[src/rtl/boot_sequencer.sv]
// Power-on loader: copies the EEPROM boot image into microcode, MLU slice and
// MLU lookahead SRAMs, then releases the core by pulling N_BOOTED low.
module boot_sequencer #(
    parameter int UCODE_AW = 12,
    parameter int SLICE_AW = 12,
    parameter int LOOK_AW  = 17,
    parameter int ROM_AW   = 18,
    parameter int ROM_LAT  = 2
) (
    input  logic               CLK,
    input  logic               N_RST,
    output logic [ROM_AW-1:0]  ROM_ADDR,
    output logic               ROM_N_OE,
    input  logic [7:0]         ROM_DATA,
    output logic [LOOK_AW-1:0] ADDR,
    output logic [31:0]        DATA,
    output logic               CONTROL_N_WE,
    output logic               MLU_SLICE_N_WE,
    output logic               MLU_LOOKAHEAD_N_WE,
    output logic               N_BOOTED
);

    localparam int LAT_W = (ROM_LAT > 1) ? $clog2(ROM_LAT) : 1;
    localparam logic [LAT_W-1:0]   LAT_MAX   = LAT_W'(ROM_LAT - 1);
    localparam logic [LOOK_AW-1:0] UCODE_MAX = LOOK_AW'((1 << UCODE_AW) - 1);
    localparam logic [LOOK_AW-1:0] SLICE_MAX = LOOK_AW'((1 << SLICE_AW) - 1);
    localparam logic [LOOK_AW-1:0] LOOK_MAX  = LOOK_AW'((1 << LOOK_AW) - 1);

    typedef enum logic [2:0] {ST_FETCH, ST_SETUP, ST_WRITE, ST_HOLD, ST_DONE} state_t;
    typedef enum logic [1:0] {PH_UCODE, PH_SLICE, PH_LOOK} phase_t;

    state_t             r_state, w_state_nxt;
    phase_t             r_phase, w_phase_nxt;
    logic [LAT_W-1:0]   r_lat;
    logic [1:0]         r_byte;
    logic [ROM_AW-1:0]  r_rom_addr;
    logic [31:0]        r_word;
    logic [LOOK_AW-1:0] r_addr;
    logic [31:0]        r_data;

    logic               w_fetch_done;
    logic               w_last_byte;
    logic               w_last_addr;
    logic [LOOK_AW-1:0] w_addr_max;
    logic [31:0]        w_word_nxt;

    assign w_fetch_done = (r_lat == LAT_MAX);
    assign w_last_byte  = (r_phase != PH_UCODE) || (r_byte == 2'd3);
    assign w_last_addr  = (r_addr == w_addr_max);

    always_comb begin
        unique case (r_phase)
            PH_UCODE: w_addr_max = UCODE_MAX;
            PH_SLICE: w_addr_max = SLICE_MAX;
            default:  w_addr_max = LOOK_MAX;
        endcase
    end

    // Byte phases always present the byte on lane 0 with the upper lanes zero.
    always_comb begin
        w_word_nxt = r_word;
        if (r_phase != PH_UCODE) begin
            w_word_nxt = {24'd0, ROM_DATA};
        end else begin
            unique case (r_byte)
                2'd0:    w_word_nxt[7:0]   = ROM_DATA;
                2'd1:    w_word_nxt[15:8]  = ROM_DATA;
                2'd2:    w_word_nxt[23:16] = ROM_DATA;
                default: w_word_nxt[31:24] = ROM_DATA;
            endcase
        end
    end

    always_ff @(posedge CLK or negedge N_RST) begin
        if (!N_RST) begin
            r_state <= ST_FETCH;
            r_phase <= PH_UCODE;
        end else begin
            r_state <= w_state_nxt;
            r_phase <= w_phase_nxt;
        end
    end

    always_comb begin
        w_state_nxt        = r_state;
        w_phase_nxt        = r_phase;
        CONTROL_N_WE       = 1'b1;
        MLU_SLICE_N_WE     = 1'b1;
        MLU_LOOKAHEAD_N_WE = 1'b1;
        ROM_N_OE           = 1'b0;
        N_BOOTED           = 1'b1;
        unique case (r_state)
            ST_FETCH: begin
                if (w_fetch_done && w_last_byte) w_state_nxt = ST_SETUP;
            end
            ST_SETUP: w_state_nxt = ST_WRITE;
            ST_WRITE: begin
                w_state_nxt = ST_HOLD;
                unique case (r_phase)
                    PH_UCODE: CONTROL_N_WE       = 1'b0;
                    PH_SLICE: MLU_SLICE_N_WE     = 1'b0;
                    default:  MLU_LOOKAHEAD_N_WE = 1'b0;
                endcase
            end
            ST_HOLD: begin
                w_state_nxt = ST_FETCH;
                if (w_last_addr) begin
                    unique case (r_phase)
                        PH_UCODE: w_phase_nxt = PH_SLICE;
                        PH_SLICE: w_phase_nxt = PH_LOOK;
                        default:  w_state_nxt = ST_DONE;
                    endcase
                end
            end
            default: begin
                ROM_N_OE = 1'b1;
                N_BOOTED = 1'b0;
            end
        endcase
    end

    // The EEPROM image is contiguous, so ROM_ADDR simply counts up across phases.
    always_ff @(posedge CLK or negedge N_RST) begin
        if (!N_RST) begin
            r_lat      <= '0;
            r_byte     <= '0;
            r_rom_addr <= '0;
            r_word     <= '0;
            r_addr     <= '0;
            r_data     <= '0;
        end else begin
            if (r_state == ST_FETCH) begin
                if (w_fetch_done) begin
                    r_lat      <= '0;
                    r_rom_addr <= r_rom_addr + ROM_AW'(1);
                    r_word     <= w_word_nxt;
                    r_byte     <= w_last_byte ? 2'd0 : r_byte + 2'd1;
                    if (w_last_byte) r_data <= w_word_nxt;
                end else begin
                    r_lat <= r_lat + LAT_W'(1);
                end
            end
            if (r_state == ST_HOLD) begin
                if (!w_last_addr) begin
                    r_addr <= r_addr + LOOK_AW'(1);
                end else if (r_phase != PH_LOOK) begin
                    r_addr <= '0;
                end
            end
        end
    end

    assign ROM_ADDR = r_rom_addr;
    assign ADDR     = r_addr;
    assign DATA     = r_data;

endmodule

[config.mk]
export PLATFORM = asap7
export DESIGN_NAME = boot_sequencer
export DESIGN_NICKNAME = d
export VERILOG_FILES = /design/src/rtl/boot_sequencer.sv
export SDC_FILE = /design/constraint.sdc
export NUM_CORES = 1
export LEC_CHECK = 0
export BUFFER_PORTS_ARGS = -buffer_cell BUFx2_ASAP7_75t_R
export CORE_MARGIN = 2.5
export CORE_UTILIZATION = 51
export CORNER = TC
export CTS_BUF_LIST = BUFx8_ASAP7_75t_R BUFx16f_ASAP7_75t_R
export DETAILED_ROUTE_END_ITERATION = 10
export GPL_ROUTABILITY_DRIVEN = 0
export GPL_TIMING_DRIVEN = 0
export PLACE_DENSITY = 0.77
export SETUP_SLACK_MARGIN = 5.0
export SLEW_MARGIN = 5
export SYNTH_ARGS = -nofsm -noshare
export SYNTH_HDL_FRONTEND = slang
export SYNTH_SLANG_ARGS = --single-unit
[constraint.sdc]
# times in ps, capacitances in fF
create_clock -name CLK -period 300 [get_ports CLK]
set_input_delay 60 -clock CLK [delete_from_list [all_inputs] [get_ports CLK]]
set_output_delay 60 -clock CLK [all_outputs]
set_load 10 [all_outputs]
[asap7_excerpts/config.mk]
# Some lines of asap7/config.mk
# A value set with ?= is a default, which the design's own settings replace.
export DONT_USE_CELLS          = *x1p*_ASAP7* *xp*_ASAP7*
export DONT_USE_CELLS          += SDF* ICG*
export PLACE_DENSITY ?= 0.60
export MIN_ROUTING_LAYER       ?= M2
export MIN_CLK_ROUTING_LAYER   ?= M4
export MAX_ROUTING_LAYER       ?= M7
[asap7_excerpts/tech.lef]
# Some lines of asap7/lef/asap7_tech_1x_201209.lef
LAYER M2
  TYPE ROUTING ;
  DIRECTION HORIZONTAL ;
  WIDTH 0.018 ;
  PITCH 0.045 0.036 ;
END M2
LAYER M3
  TYPE ROUTING ;
  DIRECTION VERTICAL ;
  PITCH 0.036 ;
  WIDTH 0.018 ;
END M3
LAYER M4
  TYPE ROUTING ;
  DIRECTION HORIZONTAL ;
  PITCH 0.048 ;
  WIDTH 0.024 ;
END M4
LAYER M5
  TYPE ROUTING ;
  DIRECTION VERTICAL ;
  PITCH 0.048 ;
  WIDTH 0.024 ;
END M5
LAYER M6
  TYPE ROUTING ;
  DIRECTION HORIZONTAL ;
  PITCH 0.064 ;
  WIDTH 0.032 ;
END M6
LAYER M7
  TYPE ROUTING ;
  DIRECTION VERTICAL ;
  PITCH 0.064 ;
  WIDTH 0.032 ;
  TYPE ROUTING ;
  DIRECTION VERTICAL ;
END M7
# Some lines of asap7/lef/asap7sc7p5t_28_R_1x_220121a.lef
SITE asap7sc7p5t
  CLASS CORE ;
  SIZE 0.054 BY 0.270 ;
END asap7sc7p5t
[asap7_excerpts/setRC.tcl]
# Some lines of asap7/setRC.tcl
# Resistance in kohm and capacitance in fF, per um of wire. Final timing uses extracted values instead.
set_layer_rc -layer M2 -resistance 4.62311E-02 -capacitance 1.84542E-01
set_layer_rc -layer M3 -resistance 3.63251E-02 -capacitance 1.53955E-01
set_layer_rc -layer M4 -resistance 2.03083E-02 -capacitance 1.89434E-01
set_layer_rc -layer M5 -resistance 1.93005E-02 -capacitance 1.71593E-01
set_layer_rc -layer M6 -resistance 1.18619E-02 -capacitance 1.76146E-01
set_layer_rc -layer M7 -resistance 1.25311E-02 -capacitance 1.47030E-01
set_wire_rc -signal -resistance 3.23151E-02 -capacitance 1.73323E-01
set_wire_rc -clock -resistance 5.13971E-02 -capacitance 1.44549E-01
[asap7_excerpts/cells.lib]
/* Excerpt of the cell library that the flow read, with its values unchanged. Cells: for some kinds
   of gate, the type with the most instances after synthesis. Some cells of the worst setup path
   after synthesis are included. Some of that path's arcs have their delay table, in full. Where
   several tables fit an arc's edges, the slowest sets its delay; tables that set no delay on this
   path are left out. Further tables are examples, with their first few index points only. All files
   have the units and conditions of the first. Other cells, attributes and tables are omitted. */
/* asap7/lib/NLDM/asap7sc7p5t_AO_RVT_TT_nldm_211120.lib.gz */
library (asap7sc7p5t_AO_RVT_TT_nldm_211120) {
  delay_model : table_lookup;
  capacitive_load_unit (1,ff);
  leakage_power_unit : "1pW";
  time_unit : "1ps";
  voltage_unit : "1V";
  nom_temperature : 25;
  nom_voltage : 0.7;
  operating_conditions (PVT_0P7V_25C) {
    process : 1;
    temperature : 25;
    voltage : 0.7;
  }
  power_lut_template (power_template_7x7_x1) {
    variable_1 : input_transition_time;
    variable_2 : total_output_net_capacitance;
  }
  cell (AO32x1_ASAP7_75t_R) {
    area : 0.11664;
    leakage_power () {
      value : 118.948;
    }
    pin (Y) {
      direction : output;
      function : "(A1 * A2 * A3) + (B1 * B2)";
      max_capacitance : 46.08;
      internal_power () {
        related_pin : "B2";
        when : "(!A1 * !A2 * !A3 * B1)";
        rise_power (power_template_7x7_x1) {
          index_1 ("5, 10, 20");
          index_2 ("0.72, 1.44");
          values ( \
            "0.102733, 0.106459", \
            "0.100209, 0.103892", \
            "0.0963359, 0.0990869" \
          );
        }
      }
    }
    pin (A1) {
      direction : input;
      capacitance : 0.502399;
    }
    pin (A2) {
      direction : input;
      capacitance : 0.416872;
    }
    pin (A3) {
      direction : input;
      capacitance : 0.465327;
    }
    pin (B1) {
      direction : input;
      capacitance : 0.443051;
    }
    pin (B2) {
      direction : input;
      capacitance : 0.401133;
    }
  }
}
/* asap7/lib/NLDM/asap7sc7p5t_INVBUF_RVT_TT_nldm_220122.lib.gz */
library (asap7sc7p5t_INVBUF_RVT_TT_nldm_211120) {
  cell (INVx1_ASAP7_75t_R) {
    area : 0.04374;
    leakage_power () {
      value : 51.1588;
    }
    pin (Y) {
      direction : output;
      function : "!A";
      max_capacitance : 46.08;
    }
    pin (A) {
      direction : input;
      capacitance : 0.619928;
    }
  }
}
/* asap7/lib/NLDM/asap7sc7p5t_SEQ_RVT_TT_nldm_220123.lib */
library (asap7sc7p5t_SEQ_RVT_TT_nldm_220123) {
  lu_table_template (delay_template_7x7) {
    variable_1 : input_net_transition;
    variable_2 : total_output_net_capacitance;
  }
  power_lut_template (passive_power_template_7x1) {
    variable_1 : input_transition_time;
  }
  cell (DFFASRHQNx1_ASAP7_75t_R) {
    area : 0.37908;
    leakage_power () {
      value : 288.555;
    }
    pin (QN) {
      direction : output;
      function : "IQN";
      max_capacitance : 46.08;
      timing () {
        related_pin : "CLK";
        timing_sense : non_unate;
        timing_type : rising_edge;
        cell_rise (delay_template_7x7) {
          index_1 ("5, 10, 20, 40, 80, 160, 320");
          index_2 ("0.72, 1.44, 2.88, 5.76, 11.52, 23.04, 46.08");
          values ( \
            "51.286, 56.4726, 65.0016, 79.1087, 103.387, 149.391, 240.437", \
            "53.0107, 58.1956, 66.7304, 80.8384, 105.117, 151.12, 242.151", \
            "56.3661, 61.5683, 70.0939, 84.197, 108.496, 154.343, 245.679", \
            "61.9452, 67.1315, 75.668, 89.7751, 114.05, 160.054, 251.087", \
            "69.8395, 75.034, 83.5705, 97.6775, 121.97, 167.944, 259.157", \
            "80.5917, 85.7686, 94.3048, 108.414, 132.658, 178.637, 269.669", \
            "94.6007, 99.7828, 108.309, 122.414, 146.703, 192.672, 283.54" \
          );
        }
      }
    }
    pin (CLK) {
      direction : input;
      capacitance : 0.462899;
      internal_power () {
        when : "(!D * !RESETN * !SETN * !QN)";
        rise_power (passive_power_template_7x1) {
          index_1 ("5, 10, 20");
          values ( \
            "0.267014, 0.264108, 0.259228" \
          );
        }
      }
    }
    pin (D) {
      direction : input;
      capacitance : 0.561679;
    }
    pin (RESETN) {
      direction : input;
      capacitance : 0.73979;
    }
    pin (SETN) {
      direction : input;
      capacitance : 1.07945;
    }
    ff (IQN,IQNN) {
      clear : "!SETN";
      clocked_on : "CLK";
      next_state : "!D";
      preset : "!RESETN";
    }
  }
}
/* asap7/lib/NLDM/asap7sc7p5t_SIMPLE_RVT_TT_nldm_211120.lib.gz */
library (asap7sc7p5t_SIMPLE_RVT_TT_nldm_211120) {
  lu_table_template (delay_template_7x7_x1) {
    variable_1 : input_net_transition;
    variable_2 : total_output_net_capacitance;
  }
  cell (NAND2x1_ASAP7_75t_R) {
    area : 0.08748;
    leakage_power () {
      value : 91.2355;
    }
    pin (Y) {
      direction : output;
      function : "(!A) + (!B)";
      max_capacitance : 46.08;
    }
    pin (A) {
      direction : input;
      capacitance : 0.990183;
    }
    pin (B) {
      direction : input;
      capacitance : 0.990331;
    }
  }
  cell (OR3x1_ASAP7_75t_R) {
    area : 0.08748;
    pin (Y) {
      direction : output;
      function : "(A) + (B) + (C)";
      max_capacitance : 46.08;
      timing () {
        related_pin : "C";
        timing_sense : positive_unate;
        timing_type : combinational;
        cell_fall (delay_template_7x7_x1) {
          index_1 ("5, 10, 20, 40, 80, 160, 320");
          index_2 ("0.72, 1.44, 2.88, 5.76, 11.52, 23.04, 46.08");
          values ( \
            "27.9606, 31.5357, 37.4773, 47.77, 66.8839, 104.335, 178.991", \
            "29.074, 32.6708, 38.621, 48.8835, 68.0187, 105.477, 180.134", \
            "31.1625, 34.7543, 40.6799, 50.9759, 70.111, 107.56, 182.219", \
            "34.8504, 38.4776, 44.4442, 54.7112, 73.8859, 111.315, 185.969", \
            "40.131, 43.9123, 50.0861, 60.5315, 79.814, 117.305, 191.944", \
            "47.9471, 51.9898, 58.5046, 69.3361, 88.8213, 126.511, 201.259", \
            "60.1479, 64.6324, 71.6151, 82.9485, 102.859, 140.383, 215.225" \
          );
        }
      }
    }
    pin (A) {
      direction : input;
      capacitance : 0.591509;
    }
    pin (B) {
      direction : input;
      capacitance : 0.553062;
    }
    pin (C) {
      direction : input;
      capacitance : 0.553348;
    }
  }
  cell (XNOR2x1_ASAP7_75t_R) {
    area : 0.17496;
    pin (Y) {
      direction : output;
      function : "(A * B) + (!A * !B)";
      max_capacitance : 46.08;
      timing () {
        related_pin : "B";
        timing_sense : negative_unate;
        timing_type : combinational;
        when : "!A";
        cell_rise (delay_template_7x7_x1) {
          index_1 ("5, 10, 20, 40, 80, 160, 320");
          index_2 ("0.72, 1.44, 2.88, 5.76, 11.52, 23.04, 46.08");
          values ( \
            "10.1242, 13.0372, 18.7106, 29.9087, 52.2029, 96.7051, 185.629", \
            "11.5028, 14.4283, 20.1253, 31.3396, 53.6465, 98.1679, 187.09", \
            "13.9732, 17.0987, 22.7931, 34.0636, 56.2864, 100.843, 189.782", \
            "17.5456, 21.2578, 27.8276, 39.3566, 61.7714, 106.308, 195.071", \
            "22.6463, 27.2954, 35.4204, 49.0913, 72.5696, 117.026, 205.935", \
            "29.7782, 35.7739, 46.3517, 62.8965, 91.4017, 138.868, 228.032", \
            "40.2889, 48.3615, 61.8133, 83.3648, 118.986, 176.064, 270.828" \
          );
        }
      }
    }
    pin (A) {
      direction : input;
      capacitance : 1.51956;
    }
    pin (B) {
      direction : input;
      capacitance : 1.51635;
    }
  }
  cell (XNOR2x2_ASAP7_75t_R) {
    area : 0.16038;
    leakage_power () {
      value : 236.537;
    }
    pin (Y) {
      direction : output;
      function : "(A * B) + (!A * !B)";
      max_capacitance : 92.16;
    }
    pin (A) {
      direction : input;
      capacitance : 0.972655;
    }
    pin (B) {
      direction : input;
      capacitance : 0.940348;
    }
  }
}
-- Yosys cells after proc, flatten, opt, wreduce, memory -nomap -nowiden
Index checks and enable logic that the tools add are counted.
- input bits: 10
- word-level logic and storage cells: 62
- flip-flop bits (word level): 107
- output and inout port bits: 72
- add/sub/neg operators: 4
- reductions and logical operators: 16
- multiplexer cells: 23
- eq/ne operators: 11
- operators by type and width (operator ; count):
    two-way mux 17 bit ; 3
    two-way mux 32 bit ; 1
    two-way mux 8 bit ; 4
    adder 18 x 1 -> 18 bit (second input constant) ; 1
    adder 17 x 1 -> 17 bit (second input constant) ; 1
    equality test 17 bit ; 1
    case mux 3 bit (4 select lines) ; 1
    two-way mux 1 bit ; 9
    two-way mux 3 bit ; 3
    equality test 3 x 2 -> 1 bit (second input constant) ; 2
    AND reduction 2 bit ; 3
    AND reduction 3 bit ; 2
    equality test 2 x 1 -> 1 bit (second input constant) ; 2
    equality test 2 bit (second input constant) ; 2
    zero test 2 bit ; 2
    inequality test 2 bit (second input constant) ; 2
    case mux 2 bit (2 select lines) ; 1
    nonzero test 2 bit ; 2
    nonzero test 4 bit ; 1
    OR reduction 4 bit ; 1
    equality test 3 x 1 -> 1 bit (second input constant) ; 1
    zero test 3 bit ; 1
    OR reduction 3 bit ; 1
    adder 2 x 1 -> 2 bit (second input constant) ; 1
    6 further kinds ; 6

-- Logic depth before layout (Yosys ltp)
- depth in word-level cells: 6
- depth in mapped cells: 7

-- Worst setup path after synthesis
No wires, ideal clock.
- path kind: register -> register
- start point: reg r_state[2]
- end point: reg r_addr[16], in the netlist ADDR[16]
- arrival time: 360.0 ps
- setup slack: -86.0 ps
- cell stages (with the launch flop): 6
- data required time: 274.0 ps
- setup time: 26.0 ps
- path buffers: 0
- cell sequence: DFFASRHQNx1 INVx1 OR5x1 OR4x1 OR3x1 XNOR2x1
- word-level cells in the longest chain between the ends: 2
- ends and longest elaborated chain (item ; RTL line ; source):
    start: declaration ; 32 ; state_t r_state, w_state_nxt;
    start signal: assignment ; 79 ; r_state <= w_state_nxt;
    equality test 3 x 2 -> 1 bit ; 143 ; if (r_state == ST_HOLD) begin
    AND reduction 2 bit (no line) ; - ;
    end signal: assignment ; 145 ; r_addr <= r_addr + LOOK_AW'(1);
    end: declaration ; 38 ; logic [LOOK_AW-1:0] r_addr;
Every way passes these cells.
A chain may end at the register's enable or synchronous reset.

-- Worst setup path in the final report
- start point: reg r_phase[1]
- end point: reg r_addr[2], in the netlist ADDR[2]
- word-level cells in the longest chain between the ends: 6
- elaborated cells between the ends (all ways): 9
- ends and longest elaborated chain (item ; RTL line ; source):
    start: declaration ; 33 ; phase_t r_phase, w_phase_nxt;
    start signal: assignment ; 80 ; r_phase <= w_phase_nxt;
    equality test 2 x 1 -> 1 bit or zero test 2 bit (tied branches) ; 52 ; unique case (r_phase)
    OR reduction 2 bit (no line) ; - ;
    two-way mux 17 bit ; 52 ;
    equality test 17 bit ; 49 ; assign w_last_addr = (r_addr == w_addr_max);
    inequality test 2 x 1 -> 1 bit (no line) ; - ;
    AND reduction 2 bit (no line) ; - ;
Several ways; a longest one is shown, not always the timed one.

-- Use of the excerpt's cells after synthesis
- cells by type (cell ; count ; area of all instances (um2)):
    DFFASRHQNx1 ; 99 ; 37.529
    INVx1 ; 92 ; 4.024
    AO32x1 ; 36 ; 4.199
    XNOR2x2 ; 26 ; 4.170
    NAND2x1 ; 25 ; 2.187
    OR3x1 ; 18 ; 1.575
    XNOR2x1 ; 2 ; 0.350
    types not in the excerpt (18) ; 128 ; 12.524
    all cells ; 426 ; 66.558

-- Slew, load and delay along the worst setup path after synthesis
No wires, ideal clock.
- path kind: register -> register
- clock arrival at the launching flip-flop: 0.0 ps
- arcs (cell ; pins ; transitions ; slew at the input (ps) ; fanout ; load (fF) ; cell delay (ps)):
    DFFASRHQNx1 ; CLK to QN ; rise to rise ; 0.0 ; 8 ; 14.68 ; 114.3
    INVx1 ; A to Y ; rise to fall ; 137.3 ; 4 ; 11.59 ; 85.6
    OR5x1 ; B to Y ; fall to fall ; 103.0 ; 2 ; 1.10 ; 61.4
    OR4x1 ; C to Y ; fall to fall ; 20.7 ; 3 ; 2.34 ; 47.4
    OR3x1 ; C to Y ; fall to fall ; 25.2 ; 2 ; 1.99 ; 38.0
    XNOR2x1 ; B to Y ; fall to rise ; 20.8 ; 1 ; 0.56 ; 13.4
- arrival time: 360.0 ps
- data required time: 274.0 ps
- setup slack: -86.0 ps

==> metrics.md <==
| Metric | Value |
|---|---|
| Status | finished clean |
| Setup slack at placement | -31.56 ps |
| Yosys cell types | 25 |
| Slew Limit Fails | 0 |
| Area Overhead vs Synth | 29.59% |
| Slew @ Worst Pin | roughly 110 ps |
| Gr ovfl total | 0 |
| Via count | 4800 |
| Inst Count DP | 689 |
| Final setup fails | 0 |
| Multi-input gate area | 24.01 um^2 |
| Final #Nets | 661 |
| Die height | 16.42 um |
| Core footprint | 125.5 um^2 |
| Die width | 16.42 um |
| Clk_skew | between 3 and 4 ps |
| Setup WS post-layout | 2.715 ps |
| Max-Cap Viols | 0 |
| Clk buf depth | 2 |
| Hold Fails Final Rpt | 0 |
| M4 wire len | 198 um |
| WL per Instance | 1.976 um |
| Highest metal used | M5 |
| Syn Std Cell Area | 66.56 um^2 |
| Sink count of the clock tree | 99 |
| GR Util All Layers | 0.06617 |
| CP max stage cell | DFFASRHQNx1 |
| Fillcell total | 664 |
| Crit-path max cell delay | ~76 ps |
| Synthesized area per cell | 0.1562 um^2 |
| Fmax | 3364 MHz |
| Crit path time final | approximately 300 ps |
| Final core occ | 0.6871 |
| Setup TNS after final layout | 0 ps |
| HP Class | in -> async |
| CTS tree | done |
| PortBufs | 81 |
| RSZ-0062 raised after global routing | true |
| Worst endpoint required time | between 300 and 400 ps |
| Sequential fraction of the synthesis area | 0.5639 |
| Cells after synthesis | 426 |
| Yosys reg bits | 99 |
| Hold WS | 12.85 ps |
| DRT iter0 DRCs | around 110 |
| Pwr dens | between 7000 and 8000 nW/um^2 |
| IO Count | 82 |
| Slew headroom | 0.6488 |
| Sequential Area | 37.53 um^2 |
| Non-filler cells, final | 738 |
| Root Driver | BUFx8 |
| Starting Density | 0.5302 |
| DP Wirelength | about 1.1 mm |
| Fraction of layout cells with a size suffix above 1 | 0.3384 |
| # hold bufs at CTS | 0 |
| Clk slew on worst S/H paths | between 15 and 20 ps |
| Via-per-instance ratio | 6.504 |
| ANT nets after route | 0 |
| Max FO, Critical Path | 4 |
| R2R setup slack | roughly 2.7 ps |
| Tcrit/Tclk final | 0.9910 |
| Worst-path cell chain | BUFx6f -> OR4x1 -> OR3x1 -> OAI21x1 -> BUFx6f -> OR3x1 -> XNOR2x2 |
| Routed length on M2 | about 450 um |
| Largest net degree at the start of global routing | 41 |
| Startpoint Class | flip-flop |
| Synth warn | 1 |
| Vias in the first global route | 4447 |
| # rows | a little over 40 |
| CTS buffer count | 9 |
| DRC viols | 0 |
| DR pass1 iterations | 3 |
| Crit path arrival time | 348 ps |
| Clk Latency, worst-skew pair | 55 ps |
| M3 Wirelength | approximately 760 um |
| Peak supply drop | 0.003744 V |
| CP endpoint kind | flip-flop |
| Antenna diode count | 0 |
| Pleak | 69.32 nW |
| Global-route wire length before repair | between 2 and 2.5 mm |
| Die ar. | 269.7 um^2 |
| H-tree depth | 3 |
| Overall routed net length | ~1.5 mm |
| CP Class | reg -> reg |
[synth_stat cells, drive strengths merged]
| library cell | number | area (um^2) |
|---|---|---|
| OA21 | 11 | 1.123 |
| DFFASRHQN | 99 | 37.53 |
| AND3 | 6 | 0.5249 |
| OR5 | 3 | 0.3499 |
| OAI21 | 8 | 0.9331 |
| BUF | 17 | 1.312 |
| NAND2 | 25 | 2.187 |
| NOR2 | 7 | 0.6124 |
| AND5 | 5 | 0.5832 |
| NOR3 | 2 | 0.3208 |
| AOI21 | 9 | 1.050 |
| AND2 | 13 | 1.137 |
| INV | 92 | 4.024 |
| AO32 | 36 | 4.199 |
| AND4 | 1 | 0.1021 |
| OR3 | 18 | 1.575 |
| OA211 | 9 | 1.050 |
| AO21 | 14 | 1.225 |
| XNOR2 | 28 | 4.520 |
| TIEHI | 1 | 0.04374 |
| OR4 | 14 | 1.429 |
| OR2 | 8 | 0.7290 |
[power by group]
group | internal [W] | total [W] | switching (W)
Combinational | 0.0000190 | 0.0000744 | 0.0000553
Sequential | 0.000282 | 0.000286 | 0.00000467
Clock | 0.000125 | 0.000268 | 0.000143
Total | 0.000426 | 0.000629 | 0.000203
[routing by layer]
layer | GRT usage | vias to the layer above
M1 | - | 1767
M2 | 0.1325 | 2643
M3 | 0.1365 | 328
M4 | 0.03451 | 62
M5 | 0.02036 | 0
M6 | 0 | 0
M7 | 0 | -
[registers in the layout (all words and copies together) (netlist names)]
signal,count
DATA,32
r_word,24
ROM_ADDR,18
ADDR,17
r_state,3
r_byte,2
r_phase,2
r_lat,1
[worst paths after layout]
path                            cells past startpoint              startpoint                  endpoint
worst max-delay path                                7  r_phase[1]$_DFFE_PN0P_       ADDR[2]$_DFFE_PN0P_
worst min-delay path                                1                   N_RST  ROM_ADDR[12]$_DFFE_PN0P_
worst max register to register                      7  r_phase[1]$_DFFE_PN0P_       ADDR[2]$_DFFE_PN0P_
worst min register to register                      1     DATA[3]$_DFFE_PN0P_       DATA[3]$_DFFE_PN0P_
max in group asynchronous                           2                   N_RST    r_word[12]$_DFFE_PN0P_
min in group CLK                                    2             ROM_DATA[2]     r_word[2]$_DFFE_PN0P_
[cells in the final DEF (no fill, tap or decap), types with 3 or more instances in the layout]
cell type,instances
AND2x2,11
AND3x1,4
AND5x1,5
AO21x1,14
AO32x1,36
AOI21x1,9
BUFx2,92
BUFx3,31
BUFx6f,7
BUFx8,10
DFFASRHQNx1,99
INVx1,90
INVx3,3
NAND2x1,23
NOR2x1,7
OA211x2,9
OA21x2,11
OAI21x1,8
OR2x2,7
OR3x1,18
OR4x1,14
OR5x1,3
TIEHIx1,99
XNOR2x2,26
[worst max-delay path, delay by kind of cell (launching register included)]
kind | cells | cell delay (ps)
compound gates | 1 | 24
xor+xnor | 1 | 36
flops | 1 | 76
buf+inv | 2 | 53
simple gates | 3 | 102
[final cells by class]
class / instances / area share
Inverter: 92 / 0.04716
Multi-Input combinational cell: 217 / 0.2784
Timing Repair Buffer: 117 / 0.1138
Tie cell: 99 / 0.05020
Sequential cell: 99 / 0.4351
Clock buffer: 10 / 0.02028
Clock inverter: 6 / 0.01133
Tap cell: 82 / 0.02772
Buffer: 16 / 0.01606
[repair_timing]
action / 4_1_cts / 5_1_grt
pin swaps: 9 / 20
setup buffers: 24 / 10
endpoints found under the setup margin: 29 / 20
gates resized for setup: 7 / 5
[cells by family (layout without fill, tap and decap cells)]
family                 count (synthesis)  after routing  synth area share
buffers and inverters                109            241           0.08018
other                                  1             99         0.0006572
AND/OR/NAND/NOR                      102            102            0.1435
XOR/XNOR                              28             28           0.06791
AO/OA/AOI/OAI                         87             87            0.1439
flip-flops                            99             99            0.5639
[stage by stage]
| step | area, um^2 | total power (W) |
|---|---|---|
| after global placement | 79.39 | 0.0003654 |
| after detailed placement | 80.04 | 0.0003685 |
| after CTS | 85.21 | 0.0006325 |
| after global routing | 86.26 | 0.0006481 |
| final | 86.26 | 0.0006290 |
| after floorplan | 71.09 | 0.0003428 |
Power figures use the tool's default switching activity.
